**src/rtl/stopwatch_pkg.sv**
```systemverilog
// Shared constants for the lap stopwatch: FSM encoding, segment codes
// and the reduced divider values used when the sim parameter is set.
package stopwatch_pkg;

  localparam logic [1:0] ST_IDLE = 2'd0;
  localparam logic [1:0] ST_RUN  = 2'd1;
  localparam logic [1:0] ST_STOP = 2'd2;

  localparam int unsigned SIM_TICK_DIV     = 10;
  localparam int unsigned SIM_DEBOUNCE_CYC = 16;
  localparam int unsigned SIM_SCAN_DIV     = 4;

  // Active-low segment codes, bit order {a,b,c,d,e,f,g}
  localparam logic [6:0] SEG_0     = 7'b0000001;
  localparam logic [6:0] SEG_1     = 7'b1001111;
  localparam logic [6:0] SEG_2     = 7'b0010010;
  localparam logic [6:0] SEG_3     = 7'b0000110;
  localparam logic [6:0] SEG_4     = 7'b1001100;
  localparam logic [6:0] SEG_5     = 7'b0100100;
  localparam logic [6:0] SEG_6     = 7'b0100000;
  localparam logic [6:0] SEG_7     = 7'b0001111;
  localparam logic [6:0] SEG_8     = 7'b0000000;
  localparam logic [6:0] SEG_9     = 7'b0000100;
  localparam logic [6:0] SEG_BLANK = 7'b1111111;

  function automatic logic [6:0] seg_decode(input logic [3:0] bcd);
    logic [6:0] seg;
    case (bcd)
      4'd0:    seg = SEG_0;
      4'd1:    seg = SEG_1;
      4'd2:    seg = SEG_2;
      4'd3:    seg = SEG_3;
      4'd4:    seg = SEG_4;
      4'd5:    seg = SEG_5;
      4'd6:    seg = SEG_6;
      4'd7:    seg = SEG_7;
      4'd8:    seg = SEG_8;
      4'd9:    seg = SEG_9;
      default: seg = SEG_BLANK;
    endcase
    return seg;
  endfunction

endpackage

```
**src/rtl/btn_debounce.sv**
```systemverilog
// Button debouncer: one-flop input register, level accepted after
// DEBOUNCE_CYC consecutive differing cycles, 1-cycle pulse on rising level.
module btn_debounce #(
  parameter int unsigned DEBOUNCE_CYC = 1_000_000
) (
  input  logic clk,
  input  logic reset,
  input  logic raw,
  output logic level,
  output logic press
);

  localparam int unsigned CW = (DEBOUNCE_CYC > 1) ? $clog2(DEBOUNCE_CYC) : 1;

  logic          r_sync;
  logic          r_level;
  logic          r_press;
  logic [CW-1:0] r_cnt;
  logic          w_done;

  assign w_done = (r_cnt == CW'(DEBOUNCE_CYC - 1));

  always_ff @(posedge clk) begin
    if (reset) begin
      r_sync  <= 1'b0;
      r_level <= 1'b0;
      r_press <= 1'b0;
      r_cnt   <= '0;
    end else begin
      r_sync  <= raw;
      r_press <= 1'b0;
      if (r_sync != r_level) begin
        if (w_done) begin
          r_level <= r_sync;
          r_press <= r_sync;
          r_cnt   <= '0;
        end else begin
          r_cnt <= r_cnt + 1'b1;
        end
      end else begin
        r_cnt <= '0;
      end
    end
  end

  assign level = r_level;
  assign press = r_press;

endmodule

```
**src/rtl/lap_stopwatch.sv**
```systemverilog
// BCD hundredths stopwatch with start/stop/clear, lap freeze and a
// multiplexed common-anode 7-segment display driver.
module lap_stopwatch
  import stopwatch_pkg::*;
#(
  parameter int unsigned DIGITS       = 4,
  parameter int unsigned TICK_DIV     = 1_000_000,
  parameter int unsigned DEBOUNCE_CYC = 1_000_000,
  parameter int unsigned SCAN_DIV     = 100_000,
  parameter bit          sim          = 1'b0
) (
  input  logic              clk,
  input  logic              reset,
  input  logic              ButtonIn,
  input  logic              LapIn,
  output logic              a,
  output logic              b,
  output logic              c,
  output logic              d,
  output logic              e,
  output logic              f,
  output logic              g,
  output logic              dp,
  output logic [DIGITS-1:0] pos
);

  localparam int unsigned TD   = sim ? SIM_TICK_DIV     : TICK_DIV;
  localparam int unsigned DB   = sim ? SIM_DEBOUNCE_CYC : DEBOUNCE_CYC;
  localparam int unsigned SD   = sim ? SIM_SCAN_DIV     : SCAN_DIV;
  localparam int unsigned PW   = (TD > 1) ? $clog2(TD) : 1;
  localparam int unsigned SW   = (SD > 1) ? $clog2(SD) : 1;
  localparam int unsigned DW   = $clog2(DIGITS);
  localparam int unsigned CNTW = 4 * DIGITS;

  logic w_btn_level, w_btn_press;
  logic w_lap_level, w_lap_press;
  logic w_unused;

  btn_debounce #(.DEBOUNCE_CYC(DB)) u_btn (
    .clk   (clk),
    .reset (reset),
    .raw   (ButtonIn),
    .level (w_btn_level),
    .press (w_btn_press)
  );

  btn_debounce #(.DEBOUNCE_CYC(DB)) u_lap (
    .clk   (clk),
    .reset (reset),
    .raw   (LapIn),
    .level (w_lap_level),
    .press (w_lap_press)
  );

  assign w_unused = w_btn_level ^ w_lap_level;

  logic [1:0]      r_state;
  logic [PW-1:0]   r_presc;
  logic [CNTW-1:0] r_count;
  logic [CNTW-1:0] r_lap;
  logic            r_frozen;
  logic            w_tick;
  logic [CNTW-1:0] w_count_inc;

  assign w_tick = (r_state == ST_RUN) && (r_presc == PW'(TD - 1));

  always_comb begin
    logic w_carry;
    w_count_inc = r_count;
    w_carry     = 1'b1;
    for (int unsigned i = 0; i < DIGITS; i++) begin
      if (w_carry) begin
        if (r_count[4*i +: 4] == 4'd9) begin
          w_count_inc[4*i +: 4] = 4'd0;
        end else begin
          w_count_inc[4*i +: 4] = r_count[4*i +: 4] + 4'd1;
          w_carry               = 1'b0;
        end
      end
    end
  end

  // Tick is applied before the button case so a tick on the RUN->STOP edge
  // still counts, while STOP->IDLE clearing wins (no tick outside RUN anyway).
  always_ff @(posedge clk) begin
    if (reset) begin
      r_state  <= ST_IDLE;
      r_presc  <= '0;
      r_count  <= '0;
      r_lap    <= '0;
      r_frozen <= 1'b0;
    end else begin
      if (w_tick) r_count <= w_count_inc;
      if (r_state == ST_RUN) r_presc <= w_tick ? '0 : r_presc + 1'b1;
      if (w_btn_press) begin
        case (r_state)
          ST_IDLE: begin
            r_state <= ST_RUN;
            r_presc <= '0;
          end
          ST_RUN: begin
            r_state  <= ST_STOP;
            r_frozen <= 1'b0;
          end
          ST_STOP: begin
            r_state <= ST_IDLE;
            r_count <= '0;
          end
          default: begin
            r_state  <= ST_IDLE;
            r_frozen <= 1'b0;
          end
        endcase
      end else if (w_lap_press && (r_state == ST_RUN)) begin
        if (!r_frozen) begin
          r_lap    <= r_count;
          r_frozen <= 1'b1;
        end else begin
          r_frozen <= 1'b0;
        end
      end
    end
  end

  logic [SW-1:0]   r_scan;
  logic [DW-1:0]   r_digit;
  logic            w_step;
  logic [CNTW-1:0] w_disp;
  logic [3:0]      w_bcd;
  logic [6:0]      r_seg;
  logic            r_dp;
  logic [DIGITS-1:0] r_pos;

  assign w_step = (r_scan == SW'(SD - 1));
  assign w_disp = r_frozen ? r_lap : r_count;
  assign w_bcd  = w_disp[{r_digit, 2'b00} +: 4];

  always_ff @(posedge clk) begin
    if (reset) begin
      r_scan  <= '0;
      r_digit <= '0;
      r_seg   <= SEG_0;
      r_dp    <= 1'b1;
      r_pos   <= ~DIGITS'(1);
    end else begin
      r_scan <= w_step ? '0 : r_scan + 1'b1;
      if (w_step) r_digit <= (r_digit == DW'(DIGITS - 1)) ? '0 : r_digit + 1'b1;
      r_seg <= seg_decode(w_bcd);
      r_dp  <= (32'(r_digit) != 32'd2);
      r_pos <= ~(DIGITS'(1) << r_digit);
    end
  end

  assign {a, b, c, d, e, f, g} = r_seg;
  assign dp  = r_dp;
  assign pos = r_pos;

endmodule
```
**config.mk**
```make
export PLATFORM = asap7
export DESIGN_NAME = lap_stopwatch
export DESIGN_NICKNAME = d
export VERILOG_FILES = /design/src/rtl/stopwatch_pkg.sv /design/src/rtl/btn_debounce.sv /design/src/rtl/lap_stopwatch.sv
export SDC_FILE = /design/constraint.sdc
export NUM_CORES = 1
export LEC_CHECK = 0
export BUFFER_PORTS_ARGS = -buffer_cell BUFx2_ASAP7_75t_R
export CAP_MARGIN = 20
export CORE_ASPECT_RATIO = 0.6
export CORE_MARGIN = 1.5
export CORE_UTILIZATION = 60
export CORNER = WC
export DETAILED_ROUTE_END_ITERATION = 8
export PLACE_DENSITY = 0.79
export SLEW_MARGIN = 20
export SYNTH_ARGS = -nofsm -noshare
export SYNTH_HDL_FRONTEND = slang
export SYNTH_SLANG_ARGS = --single-unit
export TNS_END_PERCENT = 50
```
**constraint.sdc**
```tcl
# times in ps, capacitances in fF
create_clock -name clk -period 890 [get_ports clk]
set_input_delay 44.5 -clock clk [delete_from_list [all_inputs] [get_ports clk]]
set_output_delay 44.5 -clock clk [all_outputs]
set_load 0.5 [all_outputs]
```
# Word-level counts from Yosys, hierarchy flattened
# Memories as Yosys holds them, arrays and structs flattened. A register that Yosys moved wholly into a read port is not among the register bits.
# Cells that the tools add are included.
[op_classes] n_addsub=9 n_eq_ne=15 n_shift=2 n_mux=26 n_bitwise=6 n_reduce_logical=14
[ops] operator="$mux 20" n=4
[ops] operator="$mux 16" n=4
[ops] operator="$add 20x1->20 const B" n=3
[ops] operator="$eq 20x20->1 const B" n=3
[ops] operator="$mux 4" n=7
[ops] operator="$add 17x1->17 const B" n=1
[ops] operator="$eq 17x17->1 const B" n=1
[ops] operator="$add 4x1->4 const B" n=4
[ops] operator="$eq 4x4->1 const B" n=4
[ops] operator="$shiftx 16x5->4" n=1
[ops] operator="$reduce_or 3->1" n=4
[ops] operator="$mux 1" n=9
[ops] operator="$reduce_and 2->1" n=4
[ops] operator="$not 1->1" n=5
[ops] operator="$eq 2x2->1 const B" n=2
[ops] operator="$ne 2x2->1 const B" n=2
[ops] operator="$not 4->4" n=1
[ops] operator="$pmux 2 s2" n=1
[ops] operator="$reduce_or 2->1" n=2
[ops] operator="$shl 1x2->4 const A" n=1
[ops] operator="$add 2x1->2 const B" n=1
[ops] operator="$eq 2x1->1 const B" n=1
[ops] operator="$logic_and 1x1->1" n=2
[ops] operator="$logic_not 2->1" n=1
[ops] operator="other kinds (3)" n=4
[totals] ff_bits=125 mem_bits_ro=112 wordCells=90 mem_count=1
[memory_table] memory="(name not given)" words=16 word_bits=7 read_ports=1 rd_clocked_by_memory_dff=1 write_ports=0 line_no="stopwatch_pkg.sv:28" rtl="case (bcd)"

# Logic depth before layout (Yosys ltp)
[depth] word_depth=8 ltp_mapped=9 ltp_nobuf=7

# Cells and area by module
# From an unflattened synthesis, not the netlist that was laid out.
[unflattened] cells_unflattened=720 hier_area_um2=94.070
[by_module_without_submodules] module="lap_stopwatch" instances=1 cells_each=474 area_each_um2=60.624 seq_area_each_um2=24.786
[by_module_without_submodules] module="btn_debounce" instances=2 cells_each=123 area_each_um2=16.723 seq_area_each_um2=6.707

# Worst setup path before layout
# No wires, ideal clock.
[synth_path] path_kind="flip-flop to flip-flop" from="reg u_btn.r_cnt[0]" to="reg u_btn.r_cnt[19]" setup_time_ps=29.2 t_arrival_ps=552.5 t_required_ps=860.8 setup_slack_ps=308.3 stages_incl_launch_ff=8 cell_sequence="DFFHQNx1 > OR5x2 > OR5x2 > OR3x2 > OR3x1 > OR3x1 > OAI21x1 > AND3x2"
[synth_between] elab_chain_cells=2
[synth_lines] element="start: declaration" line_no="btn_debounce.sv:18" rtl="logic [CW-1:0] r_cnt;"
[synth_lines] element="start signal: assignment" line_no="btn_debounce.sv:38" rtl="r_cnt <= r_cnt + 1'b1;"
[synth_lines] element="branches (longest 2 deep; another with $add 20x1->20)"
# Several ways; the timed one is not identified.
# A chain may end at the register's enable or synchronous reset.

# Final worst setup path
# Ends and elaborated chain as after synthesis.

==> results summary <==
The via count of the first global-routing pass is 5,306. The switching power total came out at 59.88 uW. The wire-length estimate of the detail-placed layout is 979.2 um. In this run the most used layer during global routing was M2. The number of H-tree levels came out at 4. STA classifies the critical path startpoint as a flip-flop. Relative to the synthesized area, the layout overhead comes to 5.681%. The I/O pin total is 16. The synthesized design contains 131 register bits. The floorplan step defined a die boundary enclosing 232.9 sq um.

The overall overflow remaining after global route came out at 0. For the worst-skew pair, the clock arrives at the later sink with an insertion delay of 123 ps. The number of instances resized during post-cts repair is 0. Setup repair after global routing left no endpoint under its margin.

The core box area came out at 144.3 sq um. The global-route track usage on M2 is 18.11%. The maximum clock insertion buffer count came out at 2.

In this run, CTS created clock tree buffers numbering 17. In this run the static leakage power is 1254 nW. The flow ran to the end, and the final reports show no timing, DRC or antenna violations. The tree is rooted in a BUFx4_ASAP7_75t_R. The proportion of layout cells with a drive suffix above 1 came out at 28.72%. The cell count after synthesis came out at 686. The worst slew slack as a fraction of its limit came out at 30.72%. The proportion of power drawn by flip-flops and latches is 50.9%. TritonCTS built the clock tree. The setup skew after layout is 8.439 ps. The area of all sequential standard cells came out at 38.20 sq um. The switching fraction of total power is 21.93%. The post-route DRC violation count is 0.

The max-cap check violation count came out at 0. The total of fill cells in the finished design came out at 694. The post-synthesis async set-or-reset flop share came out at 0%.

The initial core utilization is 61.73%. The CTS clock-pin slew for the worst setup and hold paths came out at 24 ps. The multi-input combinational cell area is 44.98 sq um.

VDD sags by at most 1.549 mV. The critical path goes through OR5x2, OR5x2, OR3x2, OR3x1, OR3x1, OAI21x1, AND3x2. The number of post-CTS setup repair buffers is 0. The completed layout was analyzed and its total power is 273.0 uW.

In the layout the commonest cells are DFFHQNx1_ASAP7_75t_R, AND3x1_ASAP7_75t_R, NAND2x1_ASAP7_75t_R, INVx1_ASAP7_75t_R, AND2x2_ASAP7_75t_R. Along the worst path, the maximum fanout reaches 6. The total clock sinks is 131. The total routing resource utilization after global routing came out at 7.434%. The global-route wire length before repair came out at 2.323 mm. The unique cell type count in the Yosys netlist is 33. The count of synthesis-stage warnings from yosys came out at 1. The overall via count from detail_route came out at 5,645. The number of violations reported at the end of detailed-routing iteration 0 is 186. The final layout contains 686 nets. The worst hold path belongs to the class in -> reg. For this design, the CTS-stage hold fixing added 5 buffers. Summed over all failing endpoints, the final setup total negative slack is 0 ps. The biggest cell delay along the critical path came out at 104 ps. The cell type of the slowest stage on the worst timing path is OR5x2_ASAP7_75t_R.

The sort of element at the end of the critical path is a flip-flop. The final number of hold-violating endpoints is 0. The cell area after synthesis is 89.06 sq um. The number of rows in the core area is 34.

The die span in x is 18.73 um. The number of failing setup endpoints in the final timing report is 0. The routed wire length per instance is 1.783 um. The power density over cell area came out at 2901 nW/um^2. At the pin with the least slew margin, the transition time is 221.7 ps. The number of port buffers is 15. Entering global routing, the biggest net connects 22 pins. The maximum operating frequency is 1657 MHz. Leaving out fill and tap cells, the most frequent cell in the layout is DFFHQNx1_ASAP7_75t_R. Routability-driven placement finished with a final weighted congestion of 0.5667.

The internal portion of the total power is 211.9 uW. The fraction of power consumed by combinational cells came out at 1.8%. The number of detailed-route iterations in the first pass is 4. The M3 track demand over resource came out at 13.75%. The number of pins exceeding their max-slew limit in the final report came out at 0. The post-detailed-route count of antenna-violating nets is 0. The startpoint-to-endpoint class of the critical path is reg -> reg.

Global routing used 2.956% of the available M4 tracks. In this run the vertical extent of the chip is 12.44 um. Data on the critical path is required at its endpoint by 988 ps. Counting every net in the synthesized netlist gives 690. The number of diodes came out at 0. The final worst-path cycle share is 67.79%.

The data arrival time of the critical path is 702 ps. The average vias per placed instance is 7.418. For this block, the routed nets add up to 1.357 mm of wire. The post-route minimum period came out at 603.4 ps. The average footprint of a synthesized cell is 0.1298 sq um. In the synthesized netlist the dominant register cell turns out to be DFFHQNx1_ASAP7_75t_R.

The share of the yosys chip area belonging to registers is 42.89%. The relative contribution of the clock network to total power is 47.3%.
flip-flops by register name, summed over array words and instances (netlist names), 2 cells and up:
signal / count
u_btn.r_cnt: 20
pos: 4
r_seg: 7
r_digit: 2
r_state: 2
r_count: 16
r_lap: 16
u_lap.r_cnt: 20
r_presc: 20
r_scan: 17
layout make-up:
cell class | instances | area share (%)
multi-input cells | 452 | 47.79
clock inverters | 11 | 1.038
inverters | 56 | 2.603
repair buffers | 24 | 1.952
flip-flops and latches | 131 | 40.59
well taps | 68 | 2.107
clock buffers | 19 | 3.919
routing by layer:
layer	vias up	routed length [um]
M7	-	0
M6	0	0
M5	0	18
M4	32	130
M3	276	621
M2	3029	586
M1	2308	-
final timing paths:
| path | startpoint | endpoint | slack, ps | depth (start not counted) |
|---|---|---|---|---|
| worst max-delay path | u_btn.r_cnt[0]$_SDFF_PP0_ | u_btn.r_cnt[19]$_SDFF_PP0_ | 287 | 7 |
| worst min-delay path | reset | r_frozen$_SDFFE_PP0P_ | 5 | 3 |
| worst min register to register | u_lap.r_sync$_SDFF_PP0_ | u_lap.press$_SDFF_PP0_ | 99 | 2 |
| worst max register to register | u_btn.r_cnt[0]$_SDFF_PP0_ | u_btn.r_cnt[19]$_SDFF_PP0_ | 287 | 7 |
critical path: cells and delay by family (launching register included):
family             cells  cell delay, ps
AOI/OAI and AO/OA      1              24
DFF                    1             101
and+or+nand+nor        6             451
cells in the mapped netlist, types with 3 or more instances:
master,number,area [sq um]
OAI22x1_ASAP7_75t_R,3,0.4374
OR5x1_ASAP7_75t_R,6,0.6998
AND3x1_ASAP7_75t_R,72,6.299
AND5x1_ASAP7_75t_R,5,0.5832
OA211x2_ASAP7_75t_R,23,2.683
OR3x1_ASAP7_75t_R,48,4.199
BUFx2_ASAP7_75t_R,47,3.426
AND2x2_ASAP7_75t_R,49,4.287
AOI211x1_ASAP7_75t_R,3,0.5249
INVx1_ASAP7_75t_R,56,2.449
OA22x2_ASAP7_75t_R,3,0.4374
OR4x1_ASAP7_75t_R,22,2.245
AND4x1_ASAP7_75t_R,5,0.5103
OR2x4_ASAP7_75t_R,4,0.4666
NOR2x1_ASAP7_75t_R,17,1.487
XOR2x2_ASAP7_75t_R,19,3.047
OR2x2_ASAP7_75t_R,20,1.750
DFFHQNx1_ASAP7_75t_R,131,38.20
OAI21x1_ASAP7_75t_R,22,2.566
XNOR2x2_ASAP7_75t_R,5,0.8019
AO21x1_ASAP7_75t_R,19,1.662
AOI21x1_ASAP7_75t_R,8,0.9331
OA21x2_ASAP7_75t_R,17,1.735
NAND2x1_ASAP7_75t_R,72,6.299
through the flow:
| stage | hold slack (ps) | cell area, sq um | utilization, % | std cells | setup slack [ps] |
|---|---|---|---|---|---|
| floorplan | 54.13 | 89.05 | - | 686 | 308.3 |
| global placement | 81.07 | 88.78 | 61.54 | 723 | 296.8 |
| detailed placement | 81.23 | 89.01 | 61.70 | 725 | 290.3 |
| CTS | 3.227 | 94.04 | 65.19 | 760 | 287.1 |
| global route | 0.03014 | 94.11 | 65.24 | 761 | 268.4 |
| finish | 5.485 | 94.11 | 65.24 | 761 | 286.6 |
power by group through the flow:
stage               clock [mW]  sequential, mW  combinational [mW]
floorplan                    0           0.143             0.00438
global placement             0           0.143             0.00463
detailed placement           0           0.143             0.00467
CTS                      0.130           0.139             0.00499
global route             0.136           0.139             0.00527
finish                   0.129           0.139             0.00503
logic make-up after synthesis:
group           after synthesis  synth area share (%)
xor+xnor                     25                 4.519
flops                       131                 42.89
compound gates              100                 12.61
simple gates                327                 33.38
buf+inv                     103                 6.598
Power figures use the tool's default switching activity.
